--- config.mk ---
export PLATFORM = ihp-sg13g2
export DESIGN_NAME = pipe_ctrl_flat
export DESIGN_NICKNAME = d
export VERILOG_FILES = /design/src/rtl/pipe_pkg.sv /design/src/rtl/pipe_ctrl_if.sv /design/src/rtl/pipe_ctrl_fwd_unit.sv /design/src/rtl/pipe_ctrl.sv /design/src/flat_wrapper.sv
export SDC_FILE = /design/constraint.sdc
export NUM_CORES = 1
export LEC_CHECK = 0
export ABC_CLOCK_PERIOD_IN_PS = 2200
export BUFFER_PORTS_ARGS = -buffer_cell sg13g2_buf_2
export CORE_MARGIN = 25
export CORE_UTILIZATION = 57
export DETAILED_ROUTE_END_ITERATION = 12
export GPL_TIMING_DRIVEN = 0
export PLACE_DENSITY = 0.86
export SYNTH_ARGS = -nofsm -noshare
export SYNTH_HDL_FRONTEND = slang
export SYNTH_HIERARCHICAL = 1
export SYNTH_SLANG_ARGS = --single-unit
--- constraint.sdc ---
create_clock -name clk -period 2.2 [get_ports clk]
set_input_delay 0.44 -clock clk [delete_from_list [all_inputs] [get_ports clk]]
set_output_delay 0.44 -clock clk [all_outputs]
set_load 0.05 [all_outputs]
--- src/rtl/pipe_pkg.sv ---
// pipe_pkg: shared polarity constants, ALU op codes, per-stage control bundles
// and their bubble values, and forwarding select encodings for pipe_ctrl.
`default_nettype none

package pipe_pkg;

   // Decoder control lines are active-low: 0 = activo, 1 = desactivo.
   localparam logic ACTIVO    = 1'b0;
   localparam logic DESACTIVO = 1'b1;

   localparam int REG_W = 5;
   localparam int ALU_W = 3;

   localparam logic [ALU_W-1:0] ALU_NOP     = 3'b000;
   localparam logic [ALU_W-1:0] ALU_ADD     = 3'b001;
   localparam logic [ALU_W-1:0] ALU_SUB     = 3'b010;
   localparam logic [ALU_W-1:0] ALU_AND     = 3'b011;
   localparam logic [ALU_W-1:0] ALU_OR      = 3'b100;
   localparam logic [ALU_W-1:0] ALU_SLT     = 3'b101;
   localparam logic [ALU_W-1:0] ALU_COMPARE = 3'b110;

   typedef logic [REG_W-1:0] reg_idx_t;

   typedef struct packed {
      logic [ALU_W-1:0] alu_fun;
      logic             sel_alu;
   } ex_ctrl_t;

   typedef struct packed {
      logic mem_rd;
      logic mem_wr;
      logic w_h;
   } mem_ctrl_t;

   typedef struct packed {
      logic dir_wb;
      logic reg_wr;
   } wb_ctrl_t;

   typedef struct packed {
      ex_ctrl_t  ex;
      mem_ctrl_t mem;
      wb_ctrl_t  wb;
      reg_idx_t  dest;
      reg_idx_t  rs;
      reg_idx_t  rt;
   } id_ex_t;

   typedef struct packed {
      mem_ctrl_t mem;
      wb_ctrl_t  wb;
      reg_idx_t  dest;
   } ex_mem_t;

   typedef struct packed {
      wb_ctrl_t wb;
      reg_idx_t dest;
   } mem_wb_t;

   localparam ex_ctrl_t  EX_BUBBLE  = '{alu_fun: ALU_NOP, sel_alu: 1'b0};
   localparam mem_ctrl_t MEM_BUBBLE = '{mem_rd: DESACTIVO, mem_wr: DESACTIVO, w_h: 1'b0};
   localparam wb_ctrl_t  WB_BUBBLE  = '{dir_wb: 1'b1, reg_wr: DESACTIVO};

   localparam id_ex_t ID_EX_BUBBLE = '{
      ex: EX_BUBBLE, mem: MEM_BUBBLE, wb: WB_BUBBLE, dest: '0, rs: '0, rt: '0
   };
   localparam ex_mem_t EX_MEM_BUBBLE = '{mem: MEM_BUBBLE, wb: WB_BUBBLE, dest: '0};
   localparam mem_wb_t MEM_WB_BUBBLE = '{wb: WB_BUBBLE, dest: '0};

   typedef enum logic [1:0] {
      FWD_BANK  = 2'b00,
      FWD_MEMWB = 2'b01,
      FWD_EXMEM = 2'b10
   } fwd_sel_t;

   // A stage is a usable forwarding source only if it writes a non-zero register.
   function automatic logic writes_reg(input logic reg_wr_n, input reg_idx_t dest);
      return (reg_wr_n == ACTIVO) && (dest != '0);
   endfunction

endpackage

`default_nettype wire

--- src/rtl/pipe_ctrl_if.sv ---
// pipe_ctrl_if: decoder-side inputs and stage control outputs of pipe_ctrl.
`default_nettype none

interface pipe_ctrl_if;

   logic [4:0] ctrl_EXE;
   logic [2:0] ctrl_MEM;
   logic [1:0] ctrl_WB;
   logic       REG_RD;
   logic       resetIF;
   logic [4:0] rs_id;
   logic [4:0] rt_id;
   logic [4:0] rd_id;

   logic       stall;
   logic       flush_if;
   logic [2:0] alu_fun_ex;
   logic       sel_alu_ex;
   logic [1:0] fwd_a;
   logic [1:0] fwd_b;
   logic       mem_rd_mem;
   logic       mem_wr_mem;
   logic       w_h_mem;
   logic       dir_wb_wb;
   logic       reg_wr_wb;
   logic [4:0] dest_wb;

   modport master (
      output ctrl_EXE, ctrl_MEM, ctrl_WB, REG_RD, resetIF, rs_id, rt_id, rd_id,
      input  stall, flush_if, alu_fun_ex, sel_alu_ex, fwd_a, fwd_b,
             mem_rd_mem, mem_wr_mem, w_h_mem, dir_wb_wb, reg_wr_wb, dest_wb
   );

   modport slave (
      input  ctrl_EXE, ctrl_MEM, ctrl_WB, REG_RD, resetIF, rs_id, rt_id, rd_id,
      output stall, flush_if, alu_fun_ex, sel_alu_ex, fwd_a, fwd_b,
             mem_rd_mem, mem_wr_mem, w_h_mem, dir_wb_wb, reg_wr_wb, dest_wb
   );

endinterface

`default_nettype wire

--- src/rtl/pipe_ctrl_fwd_unit.sv ---
// fwd_unit: combinational ALU operand source selection for the EX stage.
`default_nettype none

module fwd_unit
   import pipe_pkg::*;
(
   input  reg_idx_t rs_ex_i,
   input  reg_idx_t rt_ex_i,
   input  reg_idx_t dest_mem_i,
   input  reg_idx_t dest_wb_i,
   input  logic     reg_wr_mem_i,
   input  logic     reg_wr_wb_i,
   output fwd_sel_t fwd_a_o,
   output fwd_sel_t fwd_b_o
);

   // EX/MEM holds the younger result, so it is checked first.
   function automatic fwd_sel_t pick(input reg_idx_t src);
      fwd_sel_t sel;
      sel = FWD_BANK;
      if (writes_reg(reg_wr_mem_i, dest_mem_i) && (dest_mem_i == src)) begin
         sel = FWD_EXMEM;
      end else if (writes_reg(reg_wr_wb_i, dest_wb_i) && (dest_wb_i == src)) begin
         sel = FWD_MEMWB;
      end
      return sel;
   endfunction

   assign fwd_a_o = pick(rs_ex_i);
   assign fwd_b_o = pick(rt_ex_i);

endmodule

`default_nettype wire

--- src/rtl/pipe_ctrl.sv ---
// pipe_ctrl: carries decoder control bundles through ID/EX, EX/MEM and MEM/WB,
// detects load-use hazards, inserts bubbles, and gates the IF/ID flush.
`default_nettype none

module pipe_ctrl
   import pipe_pkg::*;
(
   input  logic       clk,
   input  logic       rst,
   pipe_ctrl_if.slave bus
);

   id_ex_t   idex_q,  idex_d;
   ex_mem_t  exmem_q, exmem_d;
   mem_wb_t  memwb_q, memwb_d;

   id_ex_t   id_capture;
   logic     hazard;
   fwd_sel_t fwd_a;
   fwd_sel_t fwd_b;

   always_comb begin
      id_capture      = ID_EX_BUBBLE;
      id_capture.ex   = ex_ctrl_t'(bus.ctrl_EXE[4:1]);
      id_capture.mem  = mem_ctrl_t'(bus.ctrl_MEM);
      id_capture.wb   = wb_ctrl_t'(bus.ctrl_WB);
      id_capture.dest = bus.ctrl_EXE[0] ? bus.rd_id : bus.rt_id;
      id_capture.rs   = bus.rs_id;
      id_capture.rt   = bus.rt_id;
   end

   // Load in EX whose destination is read by the instruction in ID.
   always_comb begin
      hazard = 1'b0;
      if ((idex_q.mem.mem_rd == ACTIVO) && (idex_q.dest != '0) &&
          (bus.REG_RD == ACTIVO) &&
          ((idex_q.dest == bus.rs_id) || (idex_q.dest == bus.rt_id))) begin
         hazard = 1'b1;
      end
   end

   always_comb begin
      idex_d       = hazard ? ID_EX_BUBBLE : id_capture;
      exmem_d      = EX_MEM_BUBBLE;
      exmem_d.mem  = idex_q.mem;
      exmem_d.wb   = idex_q.wb;
      exmem_d.dest = idex_q.dest;
      memwb_d      = MEM_WB_BUBBLE;
      memwb_d.wb   = exmem_q.wb;
      memwb_d.dest = exmem_q.dest;
   end

   always_ff @(posedge clk) begin
      if (rst) begin
         idex_q  <= ID_EX_BUBBLE;
         exmem_q <= EX_MEM_BUBBLE;
         memwb_q <= MEM_WB_BUBBLE;
      end else begin
         idex_q  <= idex_d;
         exmem_q <= exmem_d;
         memwb_q <= memwb_d;
      end
   end

   fwd_unit u_fwd_unit (
      .rs_ex_i      (idex_q.rs),
      .rt_ex_i      (idex_q.rt),
      .dest_mem_i   (exmem_q.dest),
      .dest_wb_i    (memwb_q.dest),
      .reg_wr_mem_i (exmem_q.wb.reg_wr),
      .reg_wr_wb_i  (memwb_q.wb.reg_wr),
      .fwd_a_o      (fwd_a),
      .fwd_b_o      (fwd_b)
   );

   // A jump held behind a load must not flush until its stall has cleared.
   assign bus.stall      = hazard;
   assign bus.flush_if   = bus.resetIF & ~hazard;
   assign bus.fwd_a      = fwd_a;
   assign bus.fwd_b      = fwd_b;
   assign bus.alu_fun_ex = idex_q.ex.alu_fun;
   assign bus.sel_alu_ex = idex_q.ex.sel_alu;
   assign bus.mem_rd_mem = exmem_q.mem.mem_rd;
   assign bus.mem_wr_mem = exmem_q.mem.mem_wr;
   assign bus.w_h_mem    = exmem_q.mem.w_h;
   assign bus.dir_wb_wb  = memwb_q.wb.dir_wb;
   assign bus.reg_wr_wb  = memwb_q.wb.reg_wr;
   assign bus.dest_wb    = memwb_q.dest;

endmodule

`default_nettype wire

--- src/flat_wrapper.sv ---
// flat-port wrapper written by rule: the top's interface ports become plain ports
module pipe_ctrl_flat import pipe_pkg::*;
  (clk, rst, bus_ctrl_EXE, bus_ctrl_MEM, bus_ctrl_WB, bus_REG_RD, bus_resetIF, bus_rs_id, bus_rt_id, bus_rd_id, bus_stall, bus_flush_if, bus_alu_fun_ex, bus_sel_alu_ex, bus_fwd_a, bus_fwd_b, bus_mem_rd_mem, bus_mem_wr_mem, bus_w_h_mem, bus_dir_wb_wb, bus_reg_wr_wb, bus_dest_wb);
  pipe_ctrl_if bus_i ();
  input  logic clk;
  input  logic rst;
  input wire logic [$bits(bus_i.ctrl_EXE)-1:0] bus_ctrl_EXE;
  input wire logic [$bits(bus_i.ctrl_MEM)-1:0] bus_ctrl_MEM;
  input wire logic [$bits(bus_i.ctrl_WB)-1:0] bus_ctrl_WB;
  input wire logic [$bits(bus_i.REG_RD)-1:0] bus_REG_RD;
  input wire logic [$bits(bus_i.resetIF)-1:0] bus_resetIF;
  input wire logic [$bits(bus_i.rs_id)-1:0] bus_rs_id;
  input wire logic [$bits(bus_i.rt_id)-1:0] bus_rt_id;
  input wire logic [$bits(bus_i.rd_id)-1:0] bus_rd_id;
  output wire logic [$bits(bus_i.stall)-1:0] bus_stall;
  output wire logic [$bits(bus_i.flush_if)-1:0] bus_flush_if;
  output wire logic [$bits(bus_i.alu_fun_ex)-1:0] bus_alu_fun_ex;
  output wire logic [$bits(bus_i.sel_alu_ex)-1:0] bus_sel_alu_ex;
  output wire logic [$bits(bus_i.fwd_a)-1:0] bus_fwd_a;
  output wire logic [$bits(bus_i.fwd_b)-1:0] bus_fwd_b;
  output wire logic [$bits(bus_i.mem_rd_mem)-1:0] bus_mem_rd_mem;
  output wire logic [$bits(bus_i.mem_wr_mem)-1:0] bus_mem_wr_mem;
  output wire logic [$bits(bus_i.w_h_mem)-1:0] bus_w_h_mem;
  output wire logic [$bits(bus_i.dir_wb_wb)-1:0] bus_dir_wb_wb;
  output wire logic [$bits(bus_i.reg_wr_wb)-1:0] bus_reg_wr_wb;
  output wire logic [$bits(bus_i.dest_wb)-1:0] bus_dest_wb;
  assign bus_i.ctrl_EXE = bus_ctrl_EXE;
  assign bus_i.ctrl_MEM = bus_ctrl_MEM;
  assign bus_i.ctrl_WB = bus_ctrl_WB;
  assign bus_i.REG_RD = bus_REG_RD;
  assign bus_i.resetIF = bus_resetIF;
  assign bus_i.rs_id = bus_rs_id;
  assign bus_i.rt_id = bus_rt_id;
  assign bus_i.rd_id = bus_rd_id;
  assign bus_stall = bus_i.stall;
  assign bus_flush_if = bus_i.flush_if;
  assign bus_alu_fun_ex = bus_i.alu_fun_ex;
  assign bus_sel_alu_ex = bus_i.sel_alu_ex;
  assign bus_fwd_a = bus_i.fwd_a;
  assign bus_fwd_b = bus_i.fwd_b;
  assign bus_mem_rd_mem = bus_i.mem_rd_mem;
  assign bus_mem_wr_mem = bus_i.mem_wr_mem;
  assign bus_w_h_mem = bus_i.w_h_mem;
  assign bus_dir_wb_wb = bus_i.dir_wb_wb;
  assign bus_reg_wr_wb = bus_i.reg_wr_wb;
  assign bus_dest_wb = bus_i.dest_wb;
  pipe_ctrl u_core (.clk(clk), .rst(rst), .bus(bus_i));
endmodule
==> impl_metrics.ini, run 1 <==
[cells_and_area]
layout-drive-gt1-share_pct = 29.9
final_core_util_pct = 74.6
n_antenna_cell = 0
nFillCells = 258
layout.nets = 305
area_growth_pct = 26.5

[global_routing]
antenna_found_initial = 0
grt_pass1_wl_microns = 8850
grt-ovfl-total = 0
grt_pass1_vias = 1372
grt_use_total_pct = 5.16
grt_max_degree = 9

[timing]
finClkSkew_ns = 0.00440
tns_ns = 0
period_share_pct = 75.5
drv_slew = 0
drv_fanout = 0
tightest_slew_ns = 0.248
layout_setup_ws_ns = 0.539
max_freq_mhz = 602
timing.final.hold_violations = 0
relSlewSlack_pct = 90.1
fin_crit_ns = 1.66
setup_viol = 0
rsz0062_at_grt = false

[yosys]
ys.flop_type = dfrbpq_1
avgSynthCellArea_sq_um = 19.8
synth_area_sq_mm = 0.00345
yosysWarnings = 5
ys_ff_latch = 41
yosysUniqueCellTypes = 21
yosysSeqAreaShare_pct = 58.3
syn_inst = 174

[clocking]
postCtsSetupBuffers = 0
postCtsHoldBufs = 0
clockRootBuffer = buf_4
cts_tree = done
clock_latency_ns = 0.22
cts_htree_levels = 3
clock_path_buffers = 2
ctsResizeCount = 0
cts_buffers = 9
clkSinkCount = 41
clk_pin_slew_worst_paths_ns = 0.04

[worst_setup_path]
startpoint = u_core/exmem_q[0]$_SDFF_PP0_
cp_data_arrival_time_ns = 1.22
cpMostUsedCell = nor4_1
critPathBufInv = 1
cp-start-kind = flop
path_depth = 5
r2r_cells = 8
crit_slowest_cell = dfrbpq_1
cp_cell_sequence = or4_1 > o21ai_1 > nor4_1 > nor4_1 > buf_2
critPathKind = reg2out
reg2reg_from = u_core/exmem_d[4]$_SDFF_PP0_
crit_fanout = 4
worst_ep_required_time_ns = 1.76
endpoint_kind = primary output
cp_top_family = simple AND/OR/NAND/NOR gates
slowest_delay_ns = 0.22

[detailed_routing]
vias_per_cell = 4.49
routedLengthmetal2_microns = 3530
first_pass_iters = 4
ant_nets = 0
drc = 0
metal4_length_microns = 50
drtIter0Drc = 40
routed_wl_microns = 5740
via_count = 1261
wl_metal3_microns = 2150
wl_per_cell_microns = 20.4

[floorplanning]
die_w_microns = 128
rows = 20
initial_utilization_pct = 59.0
dieArea_sq_mm = 0.0163
die_h_microns = 128
io_pins = 49
fp.coreArea_sq_mm = 0.00584
num_tap_cells = 0

[placement]
place_ws_ns = 0.592
port-buffer-count = 46
place_hpwl_microns = 4470
gp_congestion = 0.522

[worst_hold_path]
min_path_type = reg2reg
hold_path_depth = 1
hp-start = u_core/exmem_d[7]$_SDFF_PP0_

[job]
cap_violations = 0

[run_status]
status = finished, final reports clean

[pwr]
power_density_mw_per_mm2 = 346
peakVddDrop_mv = 3.89
p_leak_uw = 0.120
## sequential cells by signal, summed over array words and instances (netlist names)
signal / flops
u_core/bus.alu_fun_ex: 3
u_core/bus.dest_wb: 5
u_core/bus.dir_wb_wb: 1
u_core/bus.mem_rd_mem: 1
u_core/bus.mem_wr_mem: 1
u_core/bus.reg_wr_wb: 1
u_core/bus.sel_alu_ex: 1
u_core/bus.w_h_mem: 1
u_core/exmem_d: 10
u_core/exmem_q: 7
u_core/idex_q: 10
## layout make-up
| type | count | area [sq um] | area share, % |
|---|---|---|---|
| sequential | 41 | 2010 | 46.1 |
| clock inverter | 7 | 38.1 | 0.874 |
| timing repair buffer | 51 | 454 | 10.4 |
| tie | 41 | 298 | 6.83 |
| multi-input combinational | 106 | 1190 | 27.3 |
| inverter | 17 | 92.5 | 2.12 |
| buffer | 9 | 149 | 3.41 |
| clock buffer | 9 | 131 | 3.00 |
## layout by cell type, fill, tap and decap left out, types with 3 or more instances in the layout
cell       n
a21oi_1    5
buf_1     11
buf_2     46
buf_4     10
dfrbpq_1  41
inv_1     24
nand3_1    4
nor2_1     9
nor2_2    20
nor2b_1   13
nor4_1     5
o21ai_1    3
or2_1      6
or2_2      4
tiehi     41
xnor2_1   10
xor2_1    20
## per-stage QoR
| step | cell area, sq um | hold WS (ns) | total power, uW | std cells |
|---|---|---|---|---|
| floorplan | 3740 | 0.246 | 1150 | 214 |
| global placement | 4150 | 0.248 | 1190 | 260 |
| detailed placement | 4190 | 0.249 | 1190 | 265 |
| CTS | 4360 | 0.261 | 1520 | 281 |
| global route | 4360 | 0.272 | 1570 | 281 |
| finish | 4360 | 0.259 | 1510 | 281 |
## Yosys cell counts (2+ instances only)
master    instances  area, sq um
or4_1             2         29.0
dfrbpq_1         41         2010
buf_1             6         43.5
nor2b_1          13          118
inv_1            17         92.5
buf_16            2         90.7
o21ai_1           3         27.2
nor3_1            2         18.1
or2_2             4         43.5
xor2_1           20          290
nor2_2           20          218
nor4_1            5         54.4
xnor2_1          10          145
nor3_2            2         32.7
a21oi_1           5         45.4
nand3_1           4         36.3
or2_1             6         54.4
nor2_1            9         65.3
## power breakdown
| part | internal [uW] | switching (uW) |
|---|---|---|
| logic | 67.1 | 73.6 |
| registers | 1020 | 16.2 |
| clock network | 160 | 166 |
| total | 1250 | 256 |
## final timing paths
kind,end,slack (ns)
min reg2reg,u_core/bus.w_h_mem$_SDFF_PP0_,0.26
min,u_core/bus.w_h_mem$_SDFF_PP0_,0.26
max,bus_fwd_b[0],0.54
max reg2reg,u_core/exmem_d[3]$_SDFF_PP0_,0.87
## cell families (layout without fill, tap and decap cells)
family / Yosys count / count (layout) / synth area share (%)
xor gates and xnor gates: 30 / 30 / 12.6
DFF: 41 / 41 / 58.3
and+or+nand+nor: 67 / 67 / 19.4
AOI/OAI and AO/OA: 9 / 9 / 2.42
buffers and inverters: 26 / 93 / 7.00
other: 1 / 41 / 0.211
## metal layers
layer / share of wire [%] / global-route usage, % / vias to the layer above
Metal5: 0 / 0 / -
Metal4: 0.87 / 0 / 0
Metal3: 37 / 7.29 / 10
Metal2: 62 / 14.2 / 516
Metal1: - / - / 735
Power figures use the tool's default switching activity.
==> run 2: changes to the inputs <==
--- a/config.mk
+++ b/config.mk
@@ -5,13 +5,13 @@
 export SDC_FILE = /design/constraint.sdc
 export NUM_CORES = 1
 export LEC_CHECK = 0
-export ABC_CLOCK_PERIOD_IN_PS = 2200
+export ABC_CLOCK_PERIOD_IN_PS = 1400
 export BUFFER_PORTS_ARGS = -buffer_cell sg13g2_buf_2
 export CORE_MARGIN = 25
-export CORE_UTILIZATION = 57
+export CORE_UTILIZATION = 48
 export DETAILED_ROUTE_END_ITERATION = 12
 export GPL_TIMING_DRIVEN = 0
-export PLACE_DENSITY = 0.86
+export PLACE_DENSITY = 0.77
 export SYNTH_ARGS = -nofsm -noshare
 export SYNTH_HDL_FRONTEND = slang
 export SYNTH_HIERARCHICAL = 1
==> constraint.sdc (replaced) <==
create_clock -name clk -period 1.4 [get_ports clk]
set_input_delay 0.28 -clock clk [delete_from_list [all_inputs] [get_ports clk]]
set_output_delay 0.28 -clock clk [all_outputs]
set_load 0.05 [all_outputs]
==> impl_metrics.ini, run 2 (synthesized netlist as in run 1, its figures left out) <==
[cells_and_area]
layout.nets = 315
final_cell_mix = buf_2, tiehi, dfrbpq_1, inv_1, nor2_2
area_growth_pct = 32.8
final_common_cell = buf_2
fin_cells = 291
n_antenna_cell = 0
layout-drive-gt1-share_pct = 34.0

[clocking]
cts_buffers = 9
clkSinkCount = 41
postCtsHoldBufs = 0
clock_path_buffers = 2
clock_latency_ns = 0.22
clk_pin_slew_worst_paths_ns = 0.04
cts_htree_levels = 3
cts_tree = done
clockRootBuffer = buf_4

[worst_hold_path]
min_path_type = in2reg

[timing]
drv_fanout = 0
setup_viol = 2
max_freq_mhz = 687
finClkSkew_ns = 0.00589
period_share_pct = 104
tightest_slew_ns = 0.220
drv_slew = 0
relSlewSlack_pct = 91.2
rsz0062_at_grt = true
fin_crit_ns = 1.46
timing.final.hold_violations = 0
layout_setup_ws_ns = -0.0563
holdWs_ns = 0.186

[floorplanning]
initial_utilization_pct = 49.3
num_tap_cells = 0
rows = 22
die_h_microns = 135
io_pins = 49
dieArea_sq_mm = 0.0182
fp.coreArea_sq_mm = 0.00699
die_w_microns = 135

[global_routing]
grt_pass1_wl_microns = 8690
grt_max_degree = 9
use_metal3_pct = 6.34
grt-ovfl-total = 0
grt_use_metal2_pct = 12.7
busiest_layer = Metal2
grt_use_total_pct = 4.57
grt_pass1_vias = 1306
use_metal4_pct = 0
antenna_found_initial = 0

[run_status]
violations = negative setup slack
status = finished with violations

[pwr]
peakVddDrop_mv = 2.98
power_density_mw_per_mm2 = 520
p_leak_uw = 0.178

[worst_setup_path]
r2r_end = u_core/idex_q[7]$_SDFF_PP0_
slowest_delay_ns = 0.21
critPathKind = reg2out
crit_end = bus_fwd_b[0]
startpoint = u_core/exmem_q[2]$_SDFF_PP0_
reg2reg_from = u_core/exmem_d[4]$_SDFF_PP0_
r2r_setup_slack_ns = 0.15
crit_slowest_cell = or4_1
cp-start-kind = flop
endpoint_kind = primary output
r2r_cells = 8
crit_fanout = 3
cp_cell_sequence = or4_1 > o21ai_1 > buf_1 > nor4_2 > nor4_2 > buf_8
cpMostUsedCell = nor4_2
cp_data_arrival_time_ns = 1.18
worst_ep_required_time_ns = 1.12

[placement]
gp_congestion = 0.515
place_inst = 265
place_hpwl_microns = 4750
port-buffer-count = 46

[detailed_routing]
metal4_length_microns = 68
routedLengthmetal2_microns = 3580
routed_wl_microns = 5830
via_count = 1293
wl_per_cell_microns = 20.0
first_pass_iters = 4
vias_per_cell = 4.44
drtIter0Drc = 59
drc = 0
wl_metal3_microns = 2180
ant_nets = 0

[job]
cap_violations = 0
[run 2: how the worst min path moves through the flow]
stage	from	end	slack [ns]	cells after the start
CTS	rst	u_core/bus.dest_wb[4]$_SDFF_PP0_	0.18	2
detailed placement	u_core/exmem_d[7]$_SDFF_PP0_	u_core/bus.w_h_mem$_SDFF_PP0_	0.25	1
floorplan	u_core/exmem_d[7]$_SDFF_PP0_	u_core/bus.w_h_mem$_SDFF_PP0_	0.25	1
finish	rst	u_core/bus.dest_wb[4]$_SDFF_PP0_	0.19	2
global placement	u_core/exmem_d[7]$_SDFF_PP0_	u_core/bus.w_h_mem$_SDFF_PP0_	0.25	1
global route	rst	u_core/bus.dest_wb[4]$_SDFF_PP0_	0.17	2
[run 2: metal layers]
layer | share of wire [%] | vias up
Metal5 | 0 | -
Metal4 | 1.2 | 0
Metal3 | 37 | 17
Metal2 | 61 | 515
Metal1 | - | 761
[run 2: report_power, final]
group | internal [uW] | total (uW) | switching [uW]
logic | 112 | 235 | 123
clock network | 251 | 506 | 255
registers | 1610 | 1640 | 24.4
[run 2: worst max-delay path: cells and delay by family (launching register included)]
kind                   cells  cell delay [ns]
buffers and inverters      2             0.23
DFF                        1             0.19
and+or+nand+nor            3             0.41
AOI/OAI and AO/OA          1             0.11
[run 2: layout make-up]
| cell class | instances | area (sq um) |
|---|---|---|
| fillers | 362 | 2410 |
| flip-flops and latches | 41 | 2020 |
| multi-input cells | 106 | 1240 |
| repair buffers | 61 | 611 |
| tie cells | 41 | 298 |
| plain buffers | 9 | 149 |
| clock buffers | 9 | 131 |
| inverters | 17 | 92.5 |
| clock inverters | 7 | 38.1 |
[run 2: stage by stage]
| stage | TNS (ns) | instance area, sq um | total power [uW] | utilization, % | setup slack [ns] |
|---|---|---|---|---|---|
| after floorplan | -0.0161 | 3780 | 1810 | - | -0.0161 |
| after global placement | 0 | 4200 | 1870 | 60.1 | 0.151 |
| after detailed placement | -1.14 | 4240 | 1880 | 60.6 | -0.0820 |
| after CTS | -0.116 | 4490 | 2390 | 64.2 | -0.0488 |
| after global routing | -0.488 | 4570 | 2470 | 65.5 | -0.150 |
| final | -0.111 | 4570 | 2380 | 65.5 | -0.0563 |
[run 2: timing repair]
action	CTS	global route
resized for setup	8	11
cloned	0	0
setup endpoints to repair	2	21
setup buffers	5	5
pin swaps	6	10
==> run 3: changes to the inputs <==
--- a/config.mk
+++ b/config.mk
@@ -7,7 +7,7 @@
 export LEC_CHECK = 0
 export ABC_CLOCK_PERIOD_IN_PS = 1400
 export BUFFER_PORTS_ARGS = -buffer_cell sg13g2_buf_2
-export CORE_MARGIN = 25
+export CORE_MARGIN = 20
 export CORE_UTILIZATION = 48
 export DETAILED_ROUTE_END_ITERATION = 12
 export GPL_TIMING_DRIVEN = 0
==> impl_metrics.ini, run 3 (synthesized netlist as in run 1, its figures left out) <==
[run_status]
status = finished with violations
violations = negative setup slack

[floorplanning]
die_w_microns = 125
fp.coreArea_sq_mm = 0.00671
num_tap_cells = 0
io_pins = 49
die_h_microns = 125
rows = 21
initial_utilization_pct = 51.4
dieArea_sq_mm = 0.0156

[detailed_routing]
drtIter0Drc = 64
drc = 0
wl_per_cell_microns = 19.6
via_count = 1277
ant_nets = 0
routed_wl_microns = 5590
vias_per_cell = 4.48
first_pass_iters = 3

[pwr]
pwr-share-clk_pct = 21.6
p_int_uw = 1980
comb_power_share_pct = 9.9
power_density_mw_per_mm2 = 528
swShare_pct = 17.3
p_leak_uw = 0.164
peakVddDrop_mv = 4.46
sequentialPowerShare_pct = 68.5
p_sw_uw = 414

[placement]
place_ws_ns = -0.0733
place_hpwl_microns = 4380
port-buffer-count = 46
gp_congestion = 0.517

[timing]
drv_fanout = 0
tightest_slew_ns = 0.223
relSlewSlack_pct = 91.1
fin_crit_ns = 1.45
layout_setup_ws_ns = -0.0499
max_freq_mhz = 690
timing.final.hold_violations = 0
finClkSkew_ns = 0.00543
drv_slew = 0
rsz0062_at_grt = true
period_share_pct = 104
setup_viol = 2

[global_routing]
grt-ovfl-total = 0
antenna_found_initial = 0
grt_max_degree = 9
grt_pass1_wl_microns = 8740
grt_pass1_vias = 1378
grt_use_total_pct = 5.25

[cells_and_area]
final_cell_mix = buf_2, tiehi, dfrbpq_1, inv_1, nor2_2
layout-drive-gt1-share_pct = 36.8
final_core_util_pct = 67.5
area_growth_pct = 31.4
n_antenna_cell = 0
final_common_cell = buf_2
layout.nets = 309

[worst_setup_path]
worst_ep_required_time_ns = 1.12
r2r_end = u_core/idex_q[7]$_SDFF_PP0_
startpoint = u_core/exmem_q[2]$_SDFF_PP0_
cpMostUsedCell = nor4_2
critPathKind = reg2out
slowest_delay_ns = 0.21
cp_top_family = simple AND/OR/NAND/NOR gates
crit_slowest_cell = or4_1
endpoint_kind = primary output
r2r_cells = 8
reg2reg_from = u_core/exmem_d[1]$_SDFF_PP0_
cp_cell_sequence = or4_1 > o21ai_1 > buf_1 > nor4_2 > nor4_2 > buf_8
critPathBufInv = 2
crit_fanout = 2
r2r_setup_slack_ns = 0.17
cp-start-kind = flop
cp_data_arrival_time_ns = 1.17

[clocking]
cts_tree = done
clock_latency_ns = 0.22
clock_path_buffers = 2
clkSinkCount = 41
clockRootBuffer = buf_4
clk_pin_slew_worst_paths_ns = 0.04
postCtsHoldBufs = 0
cts_buffers = 9
cts_htree_levels = 3

[worst_hold_path]
hold_end = u_core/bus.dest_wb[4]$_SDFF_PP0_
hp-start = rst
hold_path_depth = 2
min_path_type = in2reg

[job]
cap_violations = 0
[run 3: cell types whose count changed in the layout (fill, tap and decap cells not counted), sizes merged]
cell | before | now
buf | 79 | 73
[run 3: worst reg2reg max path: stages (launching register included)]
cell	delay (ns)
dfrbpq_1	0.22
xor2_1	0.12
nor3_2	0.10
a22oi_1	0.11
o21ai_1	0.13
buf_4	0.15
buf_16	0.09
buf_2	0.15
nor2_2	0.05
[run 3: cell type report]
cell class,instances,area [sq um]
fillers,336,2180
plain buffers,9,149
clock inverters,7,38.1
clock buffers,9,131
multi-input cells,106,1250
inverters,17,92.5
tie cells,41,298
repair buffers,55,546
flip-flops and latches,41,2030
[run 3: per-stage QoR]
stage / cell area, sq um / power (uW) / instances / hold WS, ns / setup TNS, ns
CTS: 4470 / 2400 / 285 / 0.171 / -0.0587
detailed placement: 4240 / 1880 / 265 / 0.255 / -0.909
global placement: 4200 / 1870 / 260 / 0.250 / 0
global route: 4530 / 2490 / 285 / 0.179 / -0.389
finish: 4530 / 2390 / 285 / 0.178 / -0.0643
floorplan: 3780 / 1810 / 214 / 0.246 / -0.0161
[run 3: worst max-delay path by stage]
stage,end,cells past startpoint
global route,bus_fwd_a[0],6
floorplan,bus_fwd_b[0],4
detailed placement,u_core/bus.alu_fun_ex[0]$_SDFF_PP0_,9
CTS,bus_fwd_a[0],6
finish,bus_fwd_a[0],6
global placement,bus_fwd_b[0],5
[run 3: per-layer routing]
layer   vias up  GRT usage (%)  routed length [microns]
Metal1      746              -                        -
Metal2      525           14.6                     3400
Metal3        6           7.31                     2170
Metal4        0              0                       23
Metal5        -              0                        0
[run 3: power by group through the flow]
stage,combinational [uW],clock (uW),sequential (uW)
6_report,236,518,1640
4_1_cts,229,539,1630
3_5_place_dp,224,0,1650
5_1_grt,257,587,1640
2_1_floorplan,146,0,1660
3_3_place_gp,217,0,1650
[run 3: repair_timing]
item                       4_1_cts  5_1_grt
pin swaps                        3        8
setup endpoints to repair        2       20
gates resized for setup          7       17
setup buffers                    4        0
